Note: the PDK is modified. The flow below ran on ASAP7 with modified .lib files, in which the cells' delays, pin capacitances and power were randomly rescaled. The results are therefore not those of the original ASAP7. The other PDK files (.lef, .gds, wire RC) are unchanged.

File: src/rtl/ddr_frame_burst_writer.sv
// Packs a video word stream into fixed-length DDR write bursts tagged with burst address and flags,
// rotating over NUM_BUF frame buffers and zero-padding frames that are cut short.
module ddr_frame_burst_writer #(
  parameter int DATA_W           = 64,
  parameter int ADDR_W           = 29,
  parameter int BURST_LEN        = 32,
  parameter int BURSTS_PER_FRAME = 3600,
  parameter int NUM_BUF          = 3,
  parameter int BI_W             = 3
) (
  input  logic                        clk_100,
  input  logic                        reset_n,
  input  logic                        start_frame,
  input  logic                        valid_data_ddr,
  input  logic [DATA_W-1:0]           data_ddr,
  input  logic [NUM_BUF*32-1:0]       reg_addr_buf,
  input  logic                        rd_lock_en,
  input  logic [BI_W-1:0]             rd_buf,
  output logic                        fifo_wr,
  output logic [DATA_W+ADDR_W+2:0]    data_fifo_frame,
  output logic                        end_frame,
  output logic                        last_burst,
  output logic [BI_W-1:0]             cur_buf,
  output logic [BI_W-1:0]             done_buf,
  output logic                        frame_err,
  output logic [15:0]                 drop_cnt
);

  localparam int WC_W = $clog2(BURST_LEN);
  localparam int BC_W = $clog2(BURSTS_PER_FRAME + 1);
  localparam int FW   = DATA_W + ADDR_W + 3;

  typedef enum logic [1:0] {IDLE = 2'd0, ACTIVE = 2'd1, PAD = 2'd2, DONE = 2'd3} state_t;

  state_t              state_r;
  logic [WC_W-1:0]     word_cnt_r;
  logic [BC_W-1:0]     burst_cnt_r;
  logic [ADDR_W-1:0]   addr_r;
  logic [BI_W-1:0]     cur_buf_r;
  logic [BI_W-1:0]     done_buf_r;
  logic [15:0]         drop_cnt_r;
  logic                fifo_wr_r;
  logic [FW-1:0]       data_fifo_frame_r;
  logic                end_frame_r;
  logic                frame_err_r;

  logic                last_word_s;
  logic                final_burst_s;
  logic                frame_end_s;
  logic                do_start_s;
  logic [BI_W-1:0]     nb_s;
  logic [ADDR_W-1:0]   base_s;
  logic                unused_s;

  // Round-robin successor, optionally stepping over the buffer the reader holds
  function automatic logic [BI_W-1:0] next_buf(input logic [BI_W-1:0] cur,
                                                input logic            lock,
                                                input logic [BI_W-1:0] rd);
    logic [BI_W-1:0] nb;
    nb = (cur >= BI_W'(NUM_BUF - 1)) ? {BI_W{1'b0}} : cur + BI_W'(1);
    if (lock && (NUM_BUF >= 3) && (nb == rd)) begin
      nb = (nb >= BI_W'(NUM_BUF - 1)) ? {BI_W{1'b0}} : nb + BI_W'(1);
    end
    return nb;
  endfunction

  assign last_word_s   = (word_cnt_r == WC_W'(BURST_LEN - 1));
  assign final_burst_s = (burst_cnt_r == BC_W'(BURSTS_PER_FRAME - 1));
  assign frame_end_s   = last_word_s & final_burst_s;
  assign nb_s          = next_buf(cur_buf_r, rd_lock_en, rd_buf);
  assign base_s        = reg_addr_buf[32*nb_s +: ADDR_W];
  assign unused_s      = ^reg_addr_buf;

  // Decide whether a new frame is launched this cycle
  always_comb begin
    do_start_s = 1'b0;
    case (state_r)
      IDLE, DONE: do_start_s = start_frame;
      ACTIVE:     do_start_s = start_frame &&
                               ((valid_data_ddr && frame_end_s) || (word_cnt_r == {WC_W{1'b0}}));
      PAD:        do_start_s = last_word_s;
      default:    do_start_s = 1'b0;
    endcase
  end

  // Frame FSM, counters and registered write-FIFO outputs
  always_ff @(posedge clk_100 or negedge reset_n) begin
    if (!reset_n) begin
      state_r           <= IDLE;
      word_cnt_r        <= {WC_W{1'b0}};
      burst_cnt_r       <= {BC_W{1'b0}};
      addr_r            <= {ADDR_W{1'b0}};
      cur_buf_r         <= {BI_W{1'b0}};
      done_buf_r        <= {BI_W{1'b0}};
      drop_cnt_r        <= 16'd0;
      fifo_wr_r         <= 1'b0;
      data_fifo_frame_r <= {FW{1'b0}};
      end_frame_r       <= 1'b0;
      frame_err_r       <= 1'b0;
    end else begin
      fifo_wr_r   <= 1'b0;
      end_frame_r <= 1'b0;
      frame_err_r <= 1'b0;
      case (state_r)
        IDLE, DONE: begin
          state_r <= state_r;
        end
        ACTIVE: begin
          if (start_frame && !(valid_data_ddr && frame_end_s)) begin
            // Abort: the word presented with the start is not taken
            frame_err_r <= 1'b1;
            state_r     <= PAD;
          end else if (valid_data_ddr) begin
            fifo_wr_r         <= 1'b1;
            data_fifo_frame_r <= {last_word_s, frame_end_s, 1'b0, addr_r, data_ddr};
            word_cnt_r        <= word_cnt_r + WC_W'(1);
            if (last_word_s) begin
              addr_r      <= addr_r + ADDR_W'(BURST_LEN);
              burst_cnt_r <= burst_cnt_r + BC_W'(1);
            end else begin
              addr_r      <= addr_r;
            end
            if (frame_end_s) begin
              end_frame_r <= 1'b1;
              done_buf_r  <= cur_buf_r;
              state_r     <= DONE;
            end else begin
              state_r     <= ACTIVE;
            end
          end else begin
            state_r <= ACTIVE;
          end
        end
        PAD: begin
          fifo_wr_r         <= 1'b1;
          data_fifo_frame_r <= {last_word_s, 1'b0, 1'b1, addr_r, {DATA_W{1'b0}}};
          word_cnt_r        <= word_cnt_r + WC_W'(1);
          if (valid_data_ddr && (drop_cnt_r != 16'hFFFF)) begin
            drop_cnt_r <= drop_cnt_r + 16'd1;
          end else begin
            drop_cnt_r <= drop_cnt_r;
          end
          frame_err_r <= start_frame;
        end
        default: state_r <= IDLE;
      endcase
      if (do_start_s) begin
        cur_buf_r   <= nb_s;
        addr_r      <= base_s;
        word_cnt_r  <= {WC_W{1'b0}};
        burst_cnt_r <= {BC_W{1'b0}};
        state_r     <= ACTIVE;
      end
    end
  end

  assign fifo_wr         = fifo_wr_r;
  assign data_fifo_frame = data_fifo_frame_r;
  assign end_frame       = end_frame_r;
  assign last_burst      = ((state_r == ACTIVE) || (state_r == PAD)) && final_burst_s;
  assign cur_buf         = cur_buf_r;
  assign done_buf        = done_buf_r;
  assign frame_err       = frame_err_r;
  assign drop_cnt        = drop_cnt_r;

endmodule

File: config.mk
export PLATFORM = asap7
export DESIGN_NAME = ddr_frame_burst_writer
export DESIGN_NICKNAME = d
export VERILOG_FILES = /design/src/rtl/ddr_frame_burst_writer.sv
export SDC_FILE = /design/constraint.sdc
export NUM_CORES = 1
export LEC_CHECK = 0
export BC_NLDM_LIB_FILES = /design/modified/asap7sc7p5t_AO_RVT_FF_nldm_211120.lib /design/modified/asap7sc7p5t_INVBUF_RVT_FF_nldm_220122.lib /design/modified/asap7sc7p5t_OA_RVT_FF_nldm_211120.lib /design/modified/asap7sc7p5t_SIMPLE_RVT_FF_nldm_211120.lib /design/modified/asap7sc7p5t_SEQ_RVT_FF_nldm_220123.lib
export BUFFER_PORTS_ARGS = -buffer_cell BUFx4_ASAP7_75t_R
export CAP_MARGIN = 20
export CORE_MARGIN = 1
export CORE_UTILIZATION = 35
export CORNER = BC
export DETAILED_ROUTE_END_ITERATION = 10
export PLACE_DENSITY = 0.66
export SLEW_MARGIN = 20
export SYNTH_ARGS = -nofsm -noshare
export SYNTH_HDL_FRONTEND = slang
export SYNTH_SLANG_ARGS = --single-unit
export TNS_END_PERCENT = 30
File: constraint.sdc
# times in ps, capacitances in fF
create_clock -name clk_100 -period 1055 [get_ports clk_100]
set_clock_uncertainty 5 [all_clocks]
set_input_delay 105.5 -clock clk_100 [delete_from_list [all_inputs] [get_ports clk_100]]
set_output_delay 105.5 -clock clk_100 [all_outputs]
set_load 2 [all_outputs]
File: asap7_excerpts/config.mk
# Excerpt of asap7/config.mk
# The design's config.mk overrides what is set with ?=.
export DONT_USE_CELLS          = *x1p*_ASAP7* *xp*_ASAP7*
export DONT_USE_CELLS          += SDF* ICG*
export IO_PLACER_H             ?= M4
export IO_PLACER_V             ?= M5
export PLACE_DENSITY ?= 0.60
export MIN_ROUTING_LAYER       ?= M2
export MIN_CLK_ROUTING_LAYER   ?= M4
export MAX_ROUTING_LAYER       ?= M7
File: asap7_excerpts/tech.lef
# Excerpt of asap7/lef/asap7_tech_1x_201209.lef
LAYER M1
  TYPE ROUTING ;
  DIRECTION VERTICAL ;
  PITCH 0.036 ;
  WIDTH 0.018 ;
END M1
LAYER M2
  TYPE ROUTING ;
  DIRECTION HORIZONTAL ;
  WIDTH 0.018 ;
  PITCH 0.045 0.036 ;
END M2
LAYER M3
  TYPE ROUTING ;
  DIRECTION VERTICAL ;
  PITCH 0.036 ;
  WIDTH 0.018 ;
END M3
LAYER M4
  TYPE ROUTING ;
  DIRECTION HORIZONTAL ;
  PITCH 0.048 ;
  WIDTH 0.024 ;
END M4
LAYER M5
  TYPE ROUTING ;
  DIRECTION VERTICAL ;
  PITCH 0.048 ;
  WIDTH 0.024 ;
END M5
LAYER M6
  TYPE ROUTING ;
  DIRECTION HORIZONTAL ;
  PITCH 0.064 ;
  WIDTH 0.032 ;
END M6
LAYER M7
  TYPE ROUTING ;
  DIRECTION VERTICAL ;
  PITCH 0.064 ;
  WIDTH 0.032 ;
  TYPE ROUTING ;
  DIRECTION VERTICAL ;
END M7
# Excerpt of asap7/lef/asap7sc7p5t_28_R_1x_220121a.lef
SITE asap7sc7p5t
  CLASS CORE ;
  SIZE 0.054 BY 0.270 ;
END asap7sc7p5t
File: asap7_excerpts/setRC.tcl
# Excerpt of asap7/setRC.tcl
# Resistance in kohm and capacitance in fF, per um of wire. Final timing uses extracted values instead.
set_layer_rc -layer M2 -resistance 4.62311E-02 -capacitance 1.84542E-01
set_layer_rc -layer M3 -resistance 3.63251E-02 -capacitance 1.53955E-01
set_layer_rc -layer M4 -resistance 2.03083E-02 -capacitance 1.89434E-01
set_layer_rc -layer M5 -resistance 1.93005E-02 -capacitance 1.71593E-01
set_layer_rc -layer M6 -resistance 1.18619E-02 -capacitance 1.76146E-01
set_layer_rc -layer M7 -resistance 1.25311E-02 -capacitance 1.47030E-01
set_wire_rc -signal -resistance 3.23151E-02 -capacitance 1.73323E-01
set_wire_rc -clock -resistance 5.13971E-02 -capacitance 1.44549E-01
File: asap7_excerpts/modified/cells.lib
/* modified .lib: these are not the original PDK's values */
/* An excerpt, not the whole library; the values are the modified ones that the flow read. Cells:
   for some kinds of gate, the type with the most instances after synthesis. Some cells of the worst
   setup path after synthesis are included. Some of that path's arcs have their delay table, with
   only the index points near the path's slews and loads. Of an arc's conditions, only those that
   set its delay on the path are kept. The other tables are samples, cut to their first index
   points. Units and nominal conditions, the same in each file, are given once. Other cells,
   attributes and tables are omitted. */
/* /design/modified/asap7sc7p5t_AO_RVT_FF_nldm_211120.lib (modified) */
library (asap7sc7p5t_AO_RVT_FF_nldm_211120) {
  delay_model : table_lookup;
  capacitive_load_unit (1,ff);
  leakage_power_unit : "1pW";
  time_unit : "1ps";
  voltage_unit : "1V";
  input_threshold_pct_fall : 50;
  input_threshold_pct_rise : 50;
  nom_voltage : 0.77;
  output_threshold_pct_fall : 50;
  output_threshold_pct_rise : 50;
  slew_lower_threshold_pct_fall : 10;
  slew_lower_threshold_pct_rise : 10;
  slew_upper_threshold_pct_fall : 90;
  slew_upper_threshold_pct_rise : 90;
  lu_table_template (delay_template_7x7_x1) {
    variable_1 : input_net_transition;
    variable_2 : total_output_net_capacitance;
  }
  cell (AO21x1_ASAP7_75t_R) {
    area : 0.08748;
    leakage_power () {
      value : 119.742;
    }
    pin (Y) {
      direction : output;
      function : "(A1 * A2) + (B)";
    }
    pin (A1) {
      direction : input;
      capacitance : 0.719209;
    }
    pin (A2) {
      direction : input;
      capacitance : 0.735641;
    }
    pin (B) {
      direction : input;
      capacitance : 0.735977;
    }
  }
  cell (AO32x1_ASAP7_75t_R) {
    area : 0.11664;
    pin (Y) {
      direction : output;
      function : "(A1 * A2 * A3) + (B1 * B2)";
      timing () {
        related_pin : "A1";
        timing_sense : positive_unate;
        timing_type : combinational;
        when : "(A2 * A3 * !B1 * !B2)";
        cell_rise (delay_template_7x7_x1) {
          index_1 ("10, 20");
          index_2 ("0.72, 1.44");
          values ( \
            "34.7391, 39.6866", \
            "40.0585, 44.9834" \
          );
        }
      }
    }
    pin (A1) {
      direction : input;
      capacitance : 0.644882;
    }
    pin (A2) {
      direction : input;
      capacitance : 0.544895;
    }
    pin (A3) {
      direction : input;
      capacitance : 0.60024;
    }
    pin (B1) {
      direction : input;
      capacitance : 0.563654;
    }
    pin (B2) {
      direction : input;
      capacitance : 0.513983;
    }
  }
}
/* /design/modified/asap7sc7p5t_INVBUF_RVT_FF_nldm_220122.lib (modified) */
library (asap7sc7p5t_INVBUF_RVT_FF_nldm_211120) {
  lu_table_template (delay_template_7x7_x1) {
    variable_1 : input_net_transition;
    variable_2 : total_output_net_capacitance;
  }
  power_lut_template (power_template_7x7_x1) {
    variable_1 : input_transition_time;
    variable_2 : total_output_net_capacitance;
  }
  cell (BUFx2_ASAP7_75t_R) {
    area : 0.0729;
    leakage_power () {
      value : 125.249;
    }
    pin (Y) {
      direction : output;
      function : "A";
    }
    pin (A) {
      direction : input;
      capacitance : 0.628976;
    }
  }
  cell (BUFx6f_ASAP7_75t_R) {
    area : 0.1458;
    pin (Y) {
      direction : output;
      function : "A";
      timing () {
        related_pin : "A";
        timing_sense : positive_unate;
        timing_type : combinational;
        cell_rise (delay_template_7x7_x1) {
          index_1 ("20, 40, 80");
          index_2 ("5.76, 11.52");
          values ( \
            "28.5602, 33.4735", \
            "34.4756, 39.5121", \
            "42.2181, 47.4227" \
          );
        }
      }
    }
    pin (A) {
      direction : input;
      capacitance : 1.45314;
    }
  }
  cell (INVx1_ASAP7_75t_R) {
    area : 0.04374;
    leakage_power () {
      value : 45.0104;
    }
    pin (Y) {
      direction : output;
      function : "!A";
      timing () {
        related_pin : "A";
        timing_sense : negative_unate;
        timing_type : combinational;
        cell_fall (delay_template_7x7_x1) {
          index_1 ("5, 10");
          index_2 ("2.88, 5.76, 11.52");
          values ( \
            "10.1185, 17.0552, 30.8933", \
            "11.8245, 18.6936, 32.5059" \
          );
        }
      }
      internal_power () {
        related_pin : "A";
        rise_power (power_template_7x7_x1) {
          index_1 ("5, 10, 20");
          index_2 ("0.72, 1.44");
          values ( \
            "0.227926, 0.234743", \
            "0.219454, 0.223557", \
            "0.222413, 0.224017" \
          );
        }
      }
    }
    pin (A) {
      direction : input;
      capacitance : 0.936691;
    }
  }
}
/* /design/modified/asap7sc7p5t_OA_RVT_FF_nldm_211120.lib (modified) */
library (asap7sc7p5t_OA_RVT_FF_nldm_211120) {
  lu_table_template (delay_template_7x7_x1) {
    variable_1 : input_net_transition;
    variable_2 : total_output_net_capacitance;
  }
  power_lut_template (power_template_7x7_x1) {
    variable_1 : input_transition_time;
    variable_2 : total_output_net_capacitance;
  }
  cell (OA21x2_ASAP7_75t_R) {
    area : 0.10206;
    leakage_power () {
      value : 322.029;
    }
    pin (Y) {
      direction : output;
      function : "(A1 * B) + (A2 * B)";
      timing () {
        related_pin : "A1";
        timing_sense : positive_unate;
        timing_type : combinational;
        cell_rise (delay_template_7x7_x1) {
          index_1 ("80, 160");
          index_2 ("1.44, 2.88");
          values ( \
            "52.0179, 56.6132", \
            "64.3417, 69.3173" \
          );
        }
      }
      internal_power () {
        related_pin : "B";
        when : "(!A1 * A2)";
        rise_power (power_template_7x7_x1) {
          index_1 ("5, 10, 20");
          index_2 ("1.44, 2.88, 5.76");
          values ( \
            "0.212256, 0.222079, 0.233025", \
            "0.206488, 0.215659, 0.227187", \
            "0.201839, 0.208402, 0.212444" \
          );
        }
      }
    }
    pin (A1) {
      direction : input;
      capacitance : 0.859516;
    }
    pin (A2) {
      direction : input;
      capacitance : 0.901401;
    }
    pin (B) {
      direction : input;
      capacitance : 0.884486;
    }
  }
}
/* /design/modified/asap7sc7p5t_SIMPLE_RVT_FF_nldm_211120.lib (modified) */
library (asap7sc7p5t_SIMPLE_RVT_FF_nldm_250407) {
  lu_table_template (delay_template_7x7) {
    variable_1 : input_net_transition;
    variable_2 : total_output_net_capacitance;
  }
  cell (AND4x1_ASAP7_75t_R) {
    area : 0.10206;
    cell_leakage_power : 99.1839;
    leakage_power () {
      value : 99.1839;
    }
    pin (Y) {
      direction : output;
      function : "(A * B * C * D)";
      timing () {
        related_pin : "A";
        timing_sense : positive_unate;
        timing_type : combinational;
        cell_rise (delay_template_7x7) {
          index_1 ("5, 10");
          index_2 ("0.72, 1.44, 2.88");
          values ( \
            "37.3072, 42.9624, 52.4555", \
            "39.5761, 45.2288, 54.6981" \
          );
        }
      }
    }
    pin (A) {
      direction : input;
      capacitance : 0.637862;
    }
    pin (B) {
      direction : input;
      capacitance : 0.595443;
    }
    pin (C) {
      direction : input;
      capacitance : 0.593748;
    }
    pin (D) {
      direction : input;
      capacitance : 0.611154;
    }
  }
  cell (NAND2x1_ASAP7_75t_R) {
    area : 0.08748;
    cell_leakage_power : 114.646;
    leakage_power () {
      value : 114.646;
    }
    pin (Y) {
      direction : output;
      function : "(!A) + (!B)";
      timing () {
        related_pin : "A";
        timing_sense : negative_unate;
        timing_type : combinational;
        cell_rise (delay_template_7x7) {
          index_1 ("5, 10");
          index_2 ("0.72, 1.44");
          values ( \
            "9.61613, 12.0989", \
            "11.6485, 14.1462" \
          );
        }
      }
    }
    pin (A) {
      direction : input;
      capacitance : 1.15451;
    }
    pin (B) {
      direction : input;
      capacitance : 1.15619;
    }
  }
  cell (NOR2x1_ASAP7_75t_R) {
    area : 0.08748;
    cell_leakage_power : 74.3141;
    leakage_power () {
      value : 74.3141;
    }
    pin (Y) {
      direction : output;
      function : "(!A * !B)";
      timing () {
        related_pin : "A";
        timing_sense : negative_unate;
        timing_type : combinational;
        cell_rise (delay_template_7x7) {
          index_1 ("5, 10, 20");
          index_2 ("0.72, 1.44, 2.88");
          values ( \
            "8.58054, 10.9695, 15.642", \
            "10.1218, 12.587, 17.2829", \
            "12.1074, 15.0466, 20.2645" \
          );
        }
      }
    }
    pin (A) {
      direction : input;
      capacitance : 1.39448;
    }
    pin (B) {
      direction : input;
      capacitance : 1.41336;
    }
  }
  cell (OR3x1_ASAP7_75t_R) {
    area : 0.08748;
    cell_leakage_power : 203.131;
    leakage_power () {
      value : 203.131;
    }
    pin (Y) {
      direction : output;
      function : "(A) + (B) + (C)";
      timing () {
        related_pin : "C";
        timing_sense : positive_unate;
        timing_type : combinational;
        cell_fall (delay_template_7x7) {
          index_1 ("20, 40");
          index_2 ("2.88, 5.76, 11.52, 23.04");
          values ( \
            "34.3966, 43.1203, 59.2726, 90.7848", \
            "37.6516, 46.4985, 62.7124, 94.2488" \
          );
        }
      }
    }
    pin (A) {
      direction : input;
      capacitance : 0.928247;
    }
    pin (B) {
      direction : input;
      capacitance : 0.870726;
    }
    pin (C) {
      direction : input;
      capacitance : 0.917701;
    }
  }
  cell (TIEHIx1_ASAP7_75t_R) {
    area : 0.04374;
    cell_leakage_power : 1.82483;
    leakage_power () {
      value : 1.82483;
    }
    pin (H) {
      direction : output;
      function : "1";
    }
  }
  cell (XNOR2x2_ASAP7_75t_R) {
    area : 0.16038;
    cell_leakage_power : 263.964;
    leakage_power () {
      value : 263.964;
    }
    pin (Y) {
      direction : output;
      function : "(A * B) + (!A * !B)";
      timing () {
        related_pin : "A";
        timing_sense : non_unate;
        timing_type : combinational;
        cell_rise (delay_template_7x7) {
          index_1 ("5, 10");
          index_2 ("1.44, 2.88");
          values ( \
            "32.1397, 35.6542", \
            "33.9306, 37.4534" \
          );
        }
      }
    }
    pin (A) {
      direction : input;
      capacitance : 1.37444;
    }
    pin (B) {
      direction : input;
      capacitance : 1.28821;
    }
  }
}
/* /design/modified/asap7sc7p5t_SEQ_RVT_FF_nldm_220123.lib (modified) */
library (asap7sc7p5t_SEQ_RVT_FF_nldm_220123) {
  lu_table_template (delay_template_7x7) {
    variable_1 : input_net_transition;
    variable_2 : total_output_net_capacitance;
  }
  power_lut_template (passive_power_template_7x1) {
    variable_1 : input_transition_time;
  }
  cell (DFFASRHQNx1_ASAP7_75t_R) {
    area : 0.37908;
    leakage_power () {
      value : 388.969;
    }
    pin (QN) {
      direction : output;
      function : "IQN";
      timing () {
        related_pin : "CLK";
        timing_sense : non_unate;
        timing_type : rising_edge;
        cell_rise (delay_template_7x7) {
          index_1 ("5, 10");
          index_2 ("0.72, 1.44");
          values ( \
            "44.7021, 48.9757", \
            "46.5354, 50.8212" \
          );
        }
      }
    }
    pin (CLK) {
      direction : input;
      capacitance : 0.493089;
      internal_power () {
        when : "(!D * !RESETN * !SETN * !QN)";
        rise_power (passive_power_template_7x1) {
          index_1 ("5, 10");
          values ( \
            "0.458265, 0.451634" \
          );
        }
      }
    }
    pin (D) {
      direction : input;
      capacitance : 0.61096;
    }
    pin (RESETN) {
      direction : input;
      capacitance : 0.786851;
    }
    pin (SETN) {
      direction : input;
      capacitance : 1.14117;
    }
    ff (IQN,IQNN) {
      clear : "!SETN";
      clocked_on : "CLK";
      next_state : "!D";
      preset : "!RESETN";
    }
  }
}
Results with the modified .lib:
Yosys cells after proc, flatten, opt, wreduce, memory -nomap -nowiden
Index checks and enable logic that the tools add are counted.

Logic and storage cells: 91. Register bits: 169. Input port bits: 168. Output and inout bits: 122.

Shift-type cells: 1. Order comparisons: 2. Equality and inequality tests: 12. Bitwise gates (word level): 2. Add/subtract/negate cells: 6. Multiplexer cells: 35. Reduce and logical (&&, ||, !) cells: 22.

Operator list (count): two-way mux 96 bit (2); case mux 96 bit (2 select lines) (1); two-way mux 29 bit (5); indexed part select 96 x 9 -> 29 bit (1); two-way mux 12 bit (5); adder 29 x 6 -> 29 bit, second input constant (1); adder 16 x 1 -> 16 bit, second input constant (1); != test 16 bit, second input constant (1); two-way mux 5 bit (3); adder 12 x 1 -> 12 bit, second input constant (1); == test 12 bit, second input constant (1); two-way mux 2 bit (5); case mux 5 bit (2 select lines) (1); two-way mux 3 bit (3); AND reduction 4 bit (2); nonzero test 2 bit (4); two-way mux 1 bit (7); adder 3 x 1 -> 3 bit, second input constant (2); greater-or-equal comparator 3 x 2 -> 1 bit, second input constant (2); logical AND 1 bit (6); != test 2 bit, second input constant (3); != test 3 bit, second input constant (2); AND reduction 3 bit (2); adder 5 x 1 -> 5 bit, second input constant (1); 15 further kinds (18).

Longest topological paths before layout
Word-level depth: 8. Gate-level depth with buffers: 11. Depth with buffers taken out: 7.

Least setup slack after synthesis
No wires, ideal clock.

Kind: input -> register. From: input valid_data_ddr. To: register addr_r[14]. Buffers on the path: 2. Data required time: 1030.9 ps. Arrival time: 416.8 ps. Stages on the path: 8. Slack: 614.1 ps. Cell sequence: INVx1 -> OR3x1 -> OAI21x1 -> OA21x2 -> BUFx6f -> BUFx4f -> OA22x2 -> AO32x1.

Cells in the longest elaborated chain, start to end: 6.

RTL lines: start: declaration (RTL line 14) `input logic valid_data_ddr,`; logical AND 1 bit (RTL line 80, 109); logical OR 1 bit (RTL line 80) `((valid_data_ddr && frame_end_s) || (word_cnt_r == {WC_W{1'b0}}));`; logical AND 1 bit (RTL line 79) `ACTIVE: do_start_s = start_frame &&`; case mux 1 bit (3 select lines) (RTL line 77) `case (state_r)`; != test 2 bit (no source line) or nonzero test 2 bit (tied branches); AND reduction 4 bit (no source line); end signal: assignment (RTL line 92) `addr_r <= {ADDR_W{1'b0}};`; end signal: assignment (RTL line 118) `addr_r <= addr_r + ADDR_W'(BURST_LEN);`; end signal: assignment (RTL line 121) `addr_r <= addr_r;`; end: declaration (RTL line 38) `logic [ADDR_W-1:0] addr_r;`.

Parallel ways exist; a longest one is shown, timed or not. A chain may end at the register's enable or synchronous reset.

Worst setup path after layout
From: register cur_buf_r[1] (netlist: cur_buf[1]). To: register addr_r[21].

Cells in the longest elaborated chain, start to end: 7.

RTL lines: start: declaration (RTL line 39) `logic [BI_W-1:0] cur_buf_r;`; start signal: assignment (RTL line 93) `cur_buf_r <= {BI_W{1'b0}};`; start signal: assignment (RTL line 148) `cur_buf_r <= nb_s;`; adder 3 x 1 -> 3 bit or greater-or-equal comparator 3 x 2 -> 1 bit (tied branches) (RTL line 60) `nb = (cur >= BI_W'(NUM_BUF - 1)) ? {BI_W{1'b0}} : cur + BI_W'(1);`; two-way mux 3 bit (*) (RTL line 60); adder 3 x 1 -> 3 bit (tied with other cells) (RTL line 62) `nb = (nb >= BI_W'(NUM_BUF - 1)) ? {BI_W{1'b0}} : nb + BI_W'(1);`; two-way mux 3 bit or logical AND 1 bit (tied branches) (RTL line 62, 61); two-way mux 3 bit (*) (RTL line 61) `if (lock && (NUM_BUF >= 3) && (nb == rd)) begin`; indexed part select 96 x 9 -> 29 bit (*) (RTL line 71) `assign base_s = reg_addr_buf[32*nb_s +: ADDR_W];`; two-way mux 29 bit (*) (RTL line 147) `if (do_start_s) begin`; end signal: assignment (RTL line 92); end signal: assignment (RTL line 118); end signal: assignment (RTL line 149) `addr_r <= base_s;`.

Every way passes the cells marked *; elsewhere a longest branch is shown, timed or not.

Use of the excerpt's cells after synthesis
Instances and area: INVx1 (count 171, total area 7.480 um^2); DFFASRHQNx1 (count 167, total area 63.306 um^2); OA21x2 (count 105, total area 10.716 um^2); OR3x1 (count 68, total area 5.949 um^2); BUFx2 (count 53, total area 3.864 um^2); AO21x1 (count 43, total area 3.762 um^2); AND4x1 (count 35, total area 3.572 um^2); NOR2x1 (count 25, total area 2.187 um^2); AO32x1 (count 21, total area 2.449 um^2); NAND2x1 (count 16, total area 1.400 um^2); BUFx6f (count 13, total area 1.895 um^2); XNOR2x2 (count 10, total area 1.604 um^2); TIEHIx1 (count 1, total area 0.044 um^2); types not in the excerpt (31) (count 286, total area 33.840 um^2); all cells (count 1014, total area 142.068 um^2).

Cell delays on the worst setup path before layout
No wires, ideal clock.

Kind: input -> register. Input arrival: 105.5 ps.

Arc by arc: INVx1 (pins A -> Y, edges rise -> fall, slew at the input 0.0 ps, load capacitance 4.37 fF, arc delay 12.0 ps, output arrival 117.5 ps); OR3x1 (pins C -> Y, edges fall -> fall, slew at the input 23.2 ps, load capacitance 6.27 fF, arc delay 45.1 ps, output arrival 162.6 ps); OAI21x1 (pins A2 -> Y, edges fall -> rise, slew at the input 41.7 ps, load capacitance 7.23 fF, arc delay 57.5 ps, output arrival 220.2 ps); OA21x2 (pins A1 -> Y, edges rise -> rise, slew at the input 91.2 ps, load capacitance 2.08 fF, arc delay 55.8 ps, output arrival 276.0 ps); BUFx6f (pins A -> Y, edges rise -> rise, slew at the input 22.0 ps, load capacitance 7.53 fF, arc delay 30.7 ps, output arrival 306.6 ps); BUFx4f (pins A -> Y, edges rise -> rise, slew at the input 18.9 ps, load capacitance 10.93 fF, arc delay 37.3 ps, output arrival 344.0 ps); OA22x2 (pins A2 -> Y, edges rise -> rise, slew at the input 32.8 ps, load capacitance 0.64 fF, arc delay 37.8 ps, output arrival 381.8 ps); AO32x1 (pins A1 -> Y, edges rise -> rise, slew at the input 11.9 ps, load capacitance 0.61 fF, arc delay 35.0 ps, output arrival 416.8 ps).

Arrival time: 416.8 ps. Data required time: 1030.9 ps. Slack: 614.1 ps.

Results with the modified .lib:
==> impl_metrics.yaml <==
global_route:
  grt_max_degree: 63
  gr-usage-all-layers_pct: 9.01
  grt_pass1_vias: 10166
  grt_pass1_wl_mm: 5.59
  grt.overflow.total: 0
yosys:
  synth_largest_area_cell: "DFFASRHQNx1"
  synth_area_um2: 142
  netlist_top_cells_area: "DFFASRHQNx1, OA21x2, OAI21x1, INVx1, OR3x1"
  netlist_instances: 1014
  ys_types: 44
  syn_avg_cell_area_um2: 0.140
  async_flop_share_pct: 100
  yosysTopAreaCellShare_pct: 44.6
  ys_seq_area_share_pct: 44.6
  ys_ff_latch: 167
  yosys_warnings: 1
  synth_ff_type: "DFFASRHQNx1"
sta:
  fin_crit_sh_pct: 60.4
  worstMarginPinSlew_ps: 234
  rsz0062_at_grt: "no"
  slew_headroom_pct: 26.8
  fin_crit_ps: 637
  timing.hold.ws_ps: 13.1
  setup_ws_ps: 418
  maxSlewViolCount: 0
  hold_viol: 0
  tns_ps: 0
  setup_viol: 0
  fmax_mhz: 1570
worst_setup_path:
  critPathSlowestCell: "NAND3x1"
  startpoint: "cur_buf[1]"
  crit_chain: "NAND2x1, NAND3x1, AO221x1, AO32x1, AO32x1"
  rr_worst_depth: 5
  path_depth: 5
  worst_setup_path_start_kind: "flop"
  reg2reg_to: "addr_r[21]"
  rrSetupSlack_ps: 418
  cp_slowest_stage_delay_ps: 165
  worstSetupPathType: "flop to flop"
  crit_top_cell: "AO32x1"
  path_buf_inv: 0
  worstSetupEndpointType: "flop"
  critPathRequiredTime_ps: 1148
  worstPathArrival_ps: 730
  cp-endpoint: "addr_r[21]"
  cp_max_fo: 30
  reg2reg_from: "cur_buf[1]"
  cp_top_family: "simple AND/OR/NAND/NOR gates"
clock_network:
  numCtsBuffers: 17
  cts_setup_buffers: 0
  cts_tree: "built"
  clkTransAtPathRegs_ps: 24
  insertion_delay_ps: 120
  htree_levels: 4
  clock-sinks: 167
  cts_buffer_depth: 2
  root_buffer: "BUFx4"
pwr:
  peakVddDrop_v: 0.00214
  clockPowerShare_pct: 16.9
  p_int_w: 0.00120
  p_per_area_mw_per_mm2: 9930
  seq_power_share_pct: 34.1
  switchingPower_w: 0.000609
  combPwrFrac_pct: 49.0
  p_leak_nw: 175
  swShare_pct: 33.6
place:
  gp_routability_congestion: 0.559
  hpwl_mm: 2.67
  place_inst: 1530
  pre_cts_ws_ps: 434
  port_buffers: 278
die:
  die_h_um: 22.1
  rows: 74
  floorplan.die_area_um2: 490
  start_util_pct: 35.4
  top_level_ports: 290
  die_x_um: 22.1
  fp.coreArea_um2: 401
final_layout:
  drive_gt1_share_pct: 37.0
  nNetsFinal: 1574
  fin_cells: 1567
  fin_util_pct: 45.5
  diodes: 0
  syn_to_final_growth_pct: 28.5
routing:
  dr.first_iter.drc_count: 378
  route.detailed.drc: 0
  via_count: 11366
  via_per_inst: 7.25
  ant_nets: 0
  drt_pre_antenna_iters: 4
  wl_per_cell_um: 2.34
  wl_mm: 3.67
worst_hold_path:
  holdCritPathClass: "primary input to asynchronous set/reset pin"
run_status:
  outcome: "complete, no violations"
flow_run:
  cap_violations: 0
logic make-up after synthesis:
logic type,synth area share (%)
compound gates,26.4
xor+xnor,1.35
buf+inv,10.9
flops,44.6
other cells,0.0616
simple gates,16.7
how the worst min path moves through the flow:
stage	slack [ps]	start	to
after CTS	2	reset_n	data_fifo_frame[16]
after detailed placement	62	word_cnt_r[4]	word_cnt_r[4]
after global routing	10	data_ddr[61]	data_fifo_frame[61]
after floorplan	56	word_cnt_r[4]	word_cnt_r[4]
final	13	reset_n	data_fifo_frame[16]
after global placement	59	word_cnt_r[4]	word_cnt_r[4]
synth_stat cells (25+ instances only):
cell type / instances
INVx1: 171
DFFASRHQNx1: 167
AND4x1: 35
OAI21x1: 77
BUFx2: 53
AO21x1: 43
OA21x2: 105
OR3x1: 68
AO221x1: 30
AND2x2: 25
NOR2x1: 25
worst register-to-register path, stage by stage (launching register included):
cell,delay (ps)
DFFASRHQNx1,128
NAND2x1,124
NAND3x1,175
AO221x1,95
AO32x1,49
AO32x1,40
what timing repair did:
| action | 4_1_cts | 5_1_grt |
|---|---|---|
| hold buffers | 0 | 1 |
| resized for setup | 0 | 0 |
| endpoints found under the hold margin | 0 | 7 |
metrics by stage:
stage          power (W)  area, µm²
2_1_floorplan    0.00127        149
3_3_place_gp     0.00151        175
3_5_place_dp     0.00151        175
4_1_cts          0.00182        182
5_1_grt          0.00186        183
6_report         0.00181        183
metal layers:
layer / routed length [µm] / up-vias / part of all wire [%] / global-route usage (%)
M4: 557 / 96 / 15 / 4.75
M3: 1640 / 838 / 45 / 16.5
M6: 0 / 0 / 0 / 0
M1: - / 4143 / - / -
M5: 93 / 2 / 2.5 / 1.88
M2: 1370 / 6287 / 37 / 21.4
M7: 0 / - / 0 / 0
flip-flops by register name (all words and copies together) (netlist names):
name and count:
data_fifo_frame 96, done_buf 2, addr_r 29, fifo_wr 1, state_r 2, drop_cnt 16, frame_err 1, word_cnt_r 5
burst_cnt_r 12, end_frame 1, cur_buf 2
layout make-up:
type,count,area (µm²)
fillers,1971,219
well taps,148,4.32
flip-flops and latches,167,63.3
clock inverters,7,0.525
clock buffers,25,5.79
repair buffers,293,30.4
inverters,171,7.48
tie cells,169,7.39
multi-input cells,587,63.4
cells in the final DEF, fill, tap and decap left out, types with 10 or more instances in the layout:
cell,count
AND2x2,24
AND3x1,20
AND4x1,35
AND5x1,13
AO21x1,42
AO221x1,30
AO32x1,21
BUFx10,17
BUFx4,278
DFFASRHQNx1,167
INVx1,171
NAND2x1,16
NOR2x1,25
OA211x2,20
OA21x2,105
OA22x2,12
OAI21x1,77
OR2x2,14
OR3x1,68
OR4x1,14
TIEHIx1,167
XNOR2x2,10
power by group through the flow:
| stage | clock network [W] | logic (W) | registers [W] |
|---|---|---|---|
| 2_1_floorplan | 0 | 0.000661 | 0.000607 |
| 4_1_cts | 0.000310 | 0.000888 | 0.000618 |
| 6_report | 0.000307 | 0.000889 | 0.000617 |
| 3_5_place_dp | 0 | 0.000886 | 0.000629 |
| 3_3_place_gp | 0 | 0.000881 | 0.000627 |
| 5_1_grt | 0.000317 | 0.000923 | 0.000624 |
Note: power is estimated with default switching activity, not from simulation.
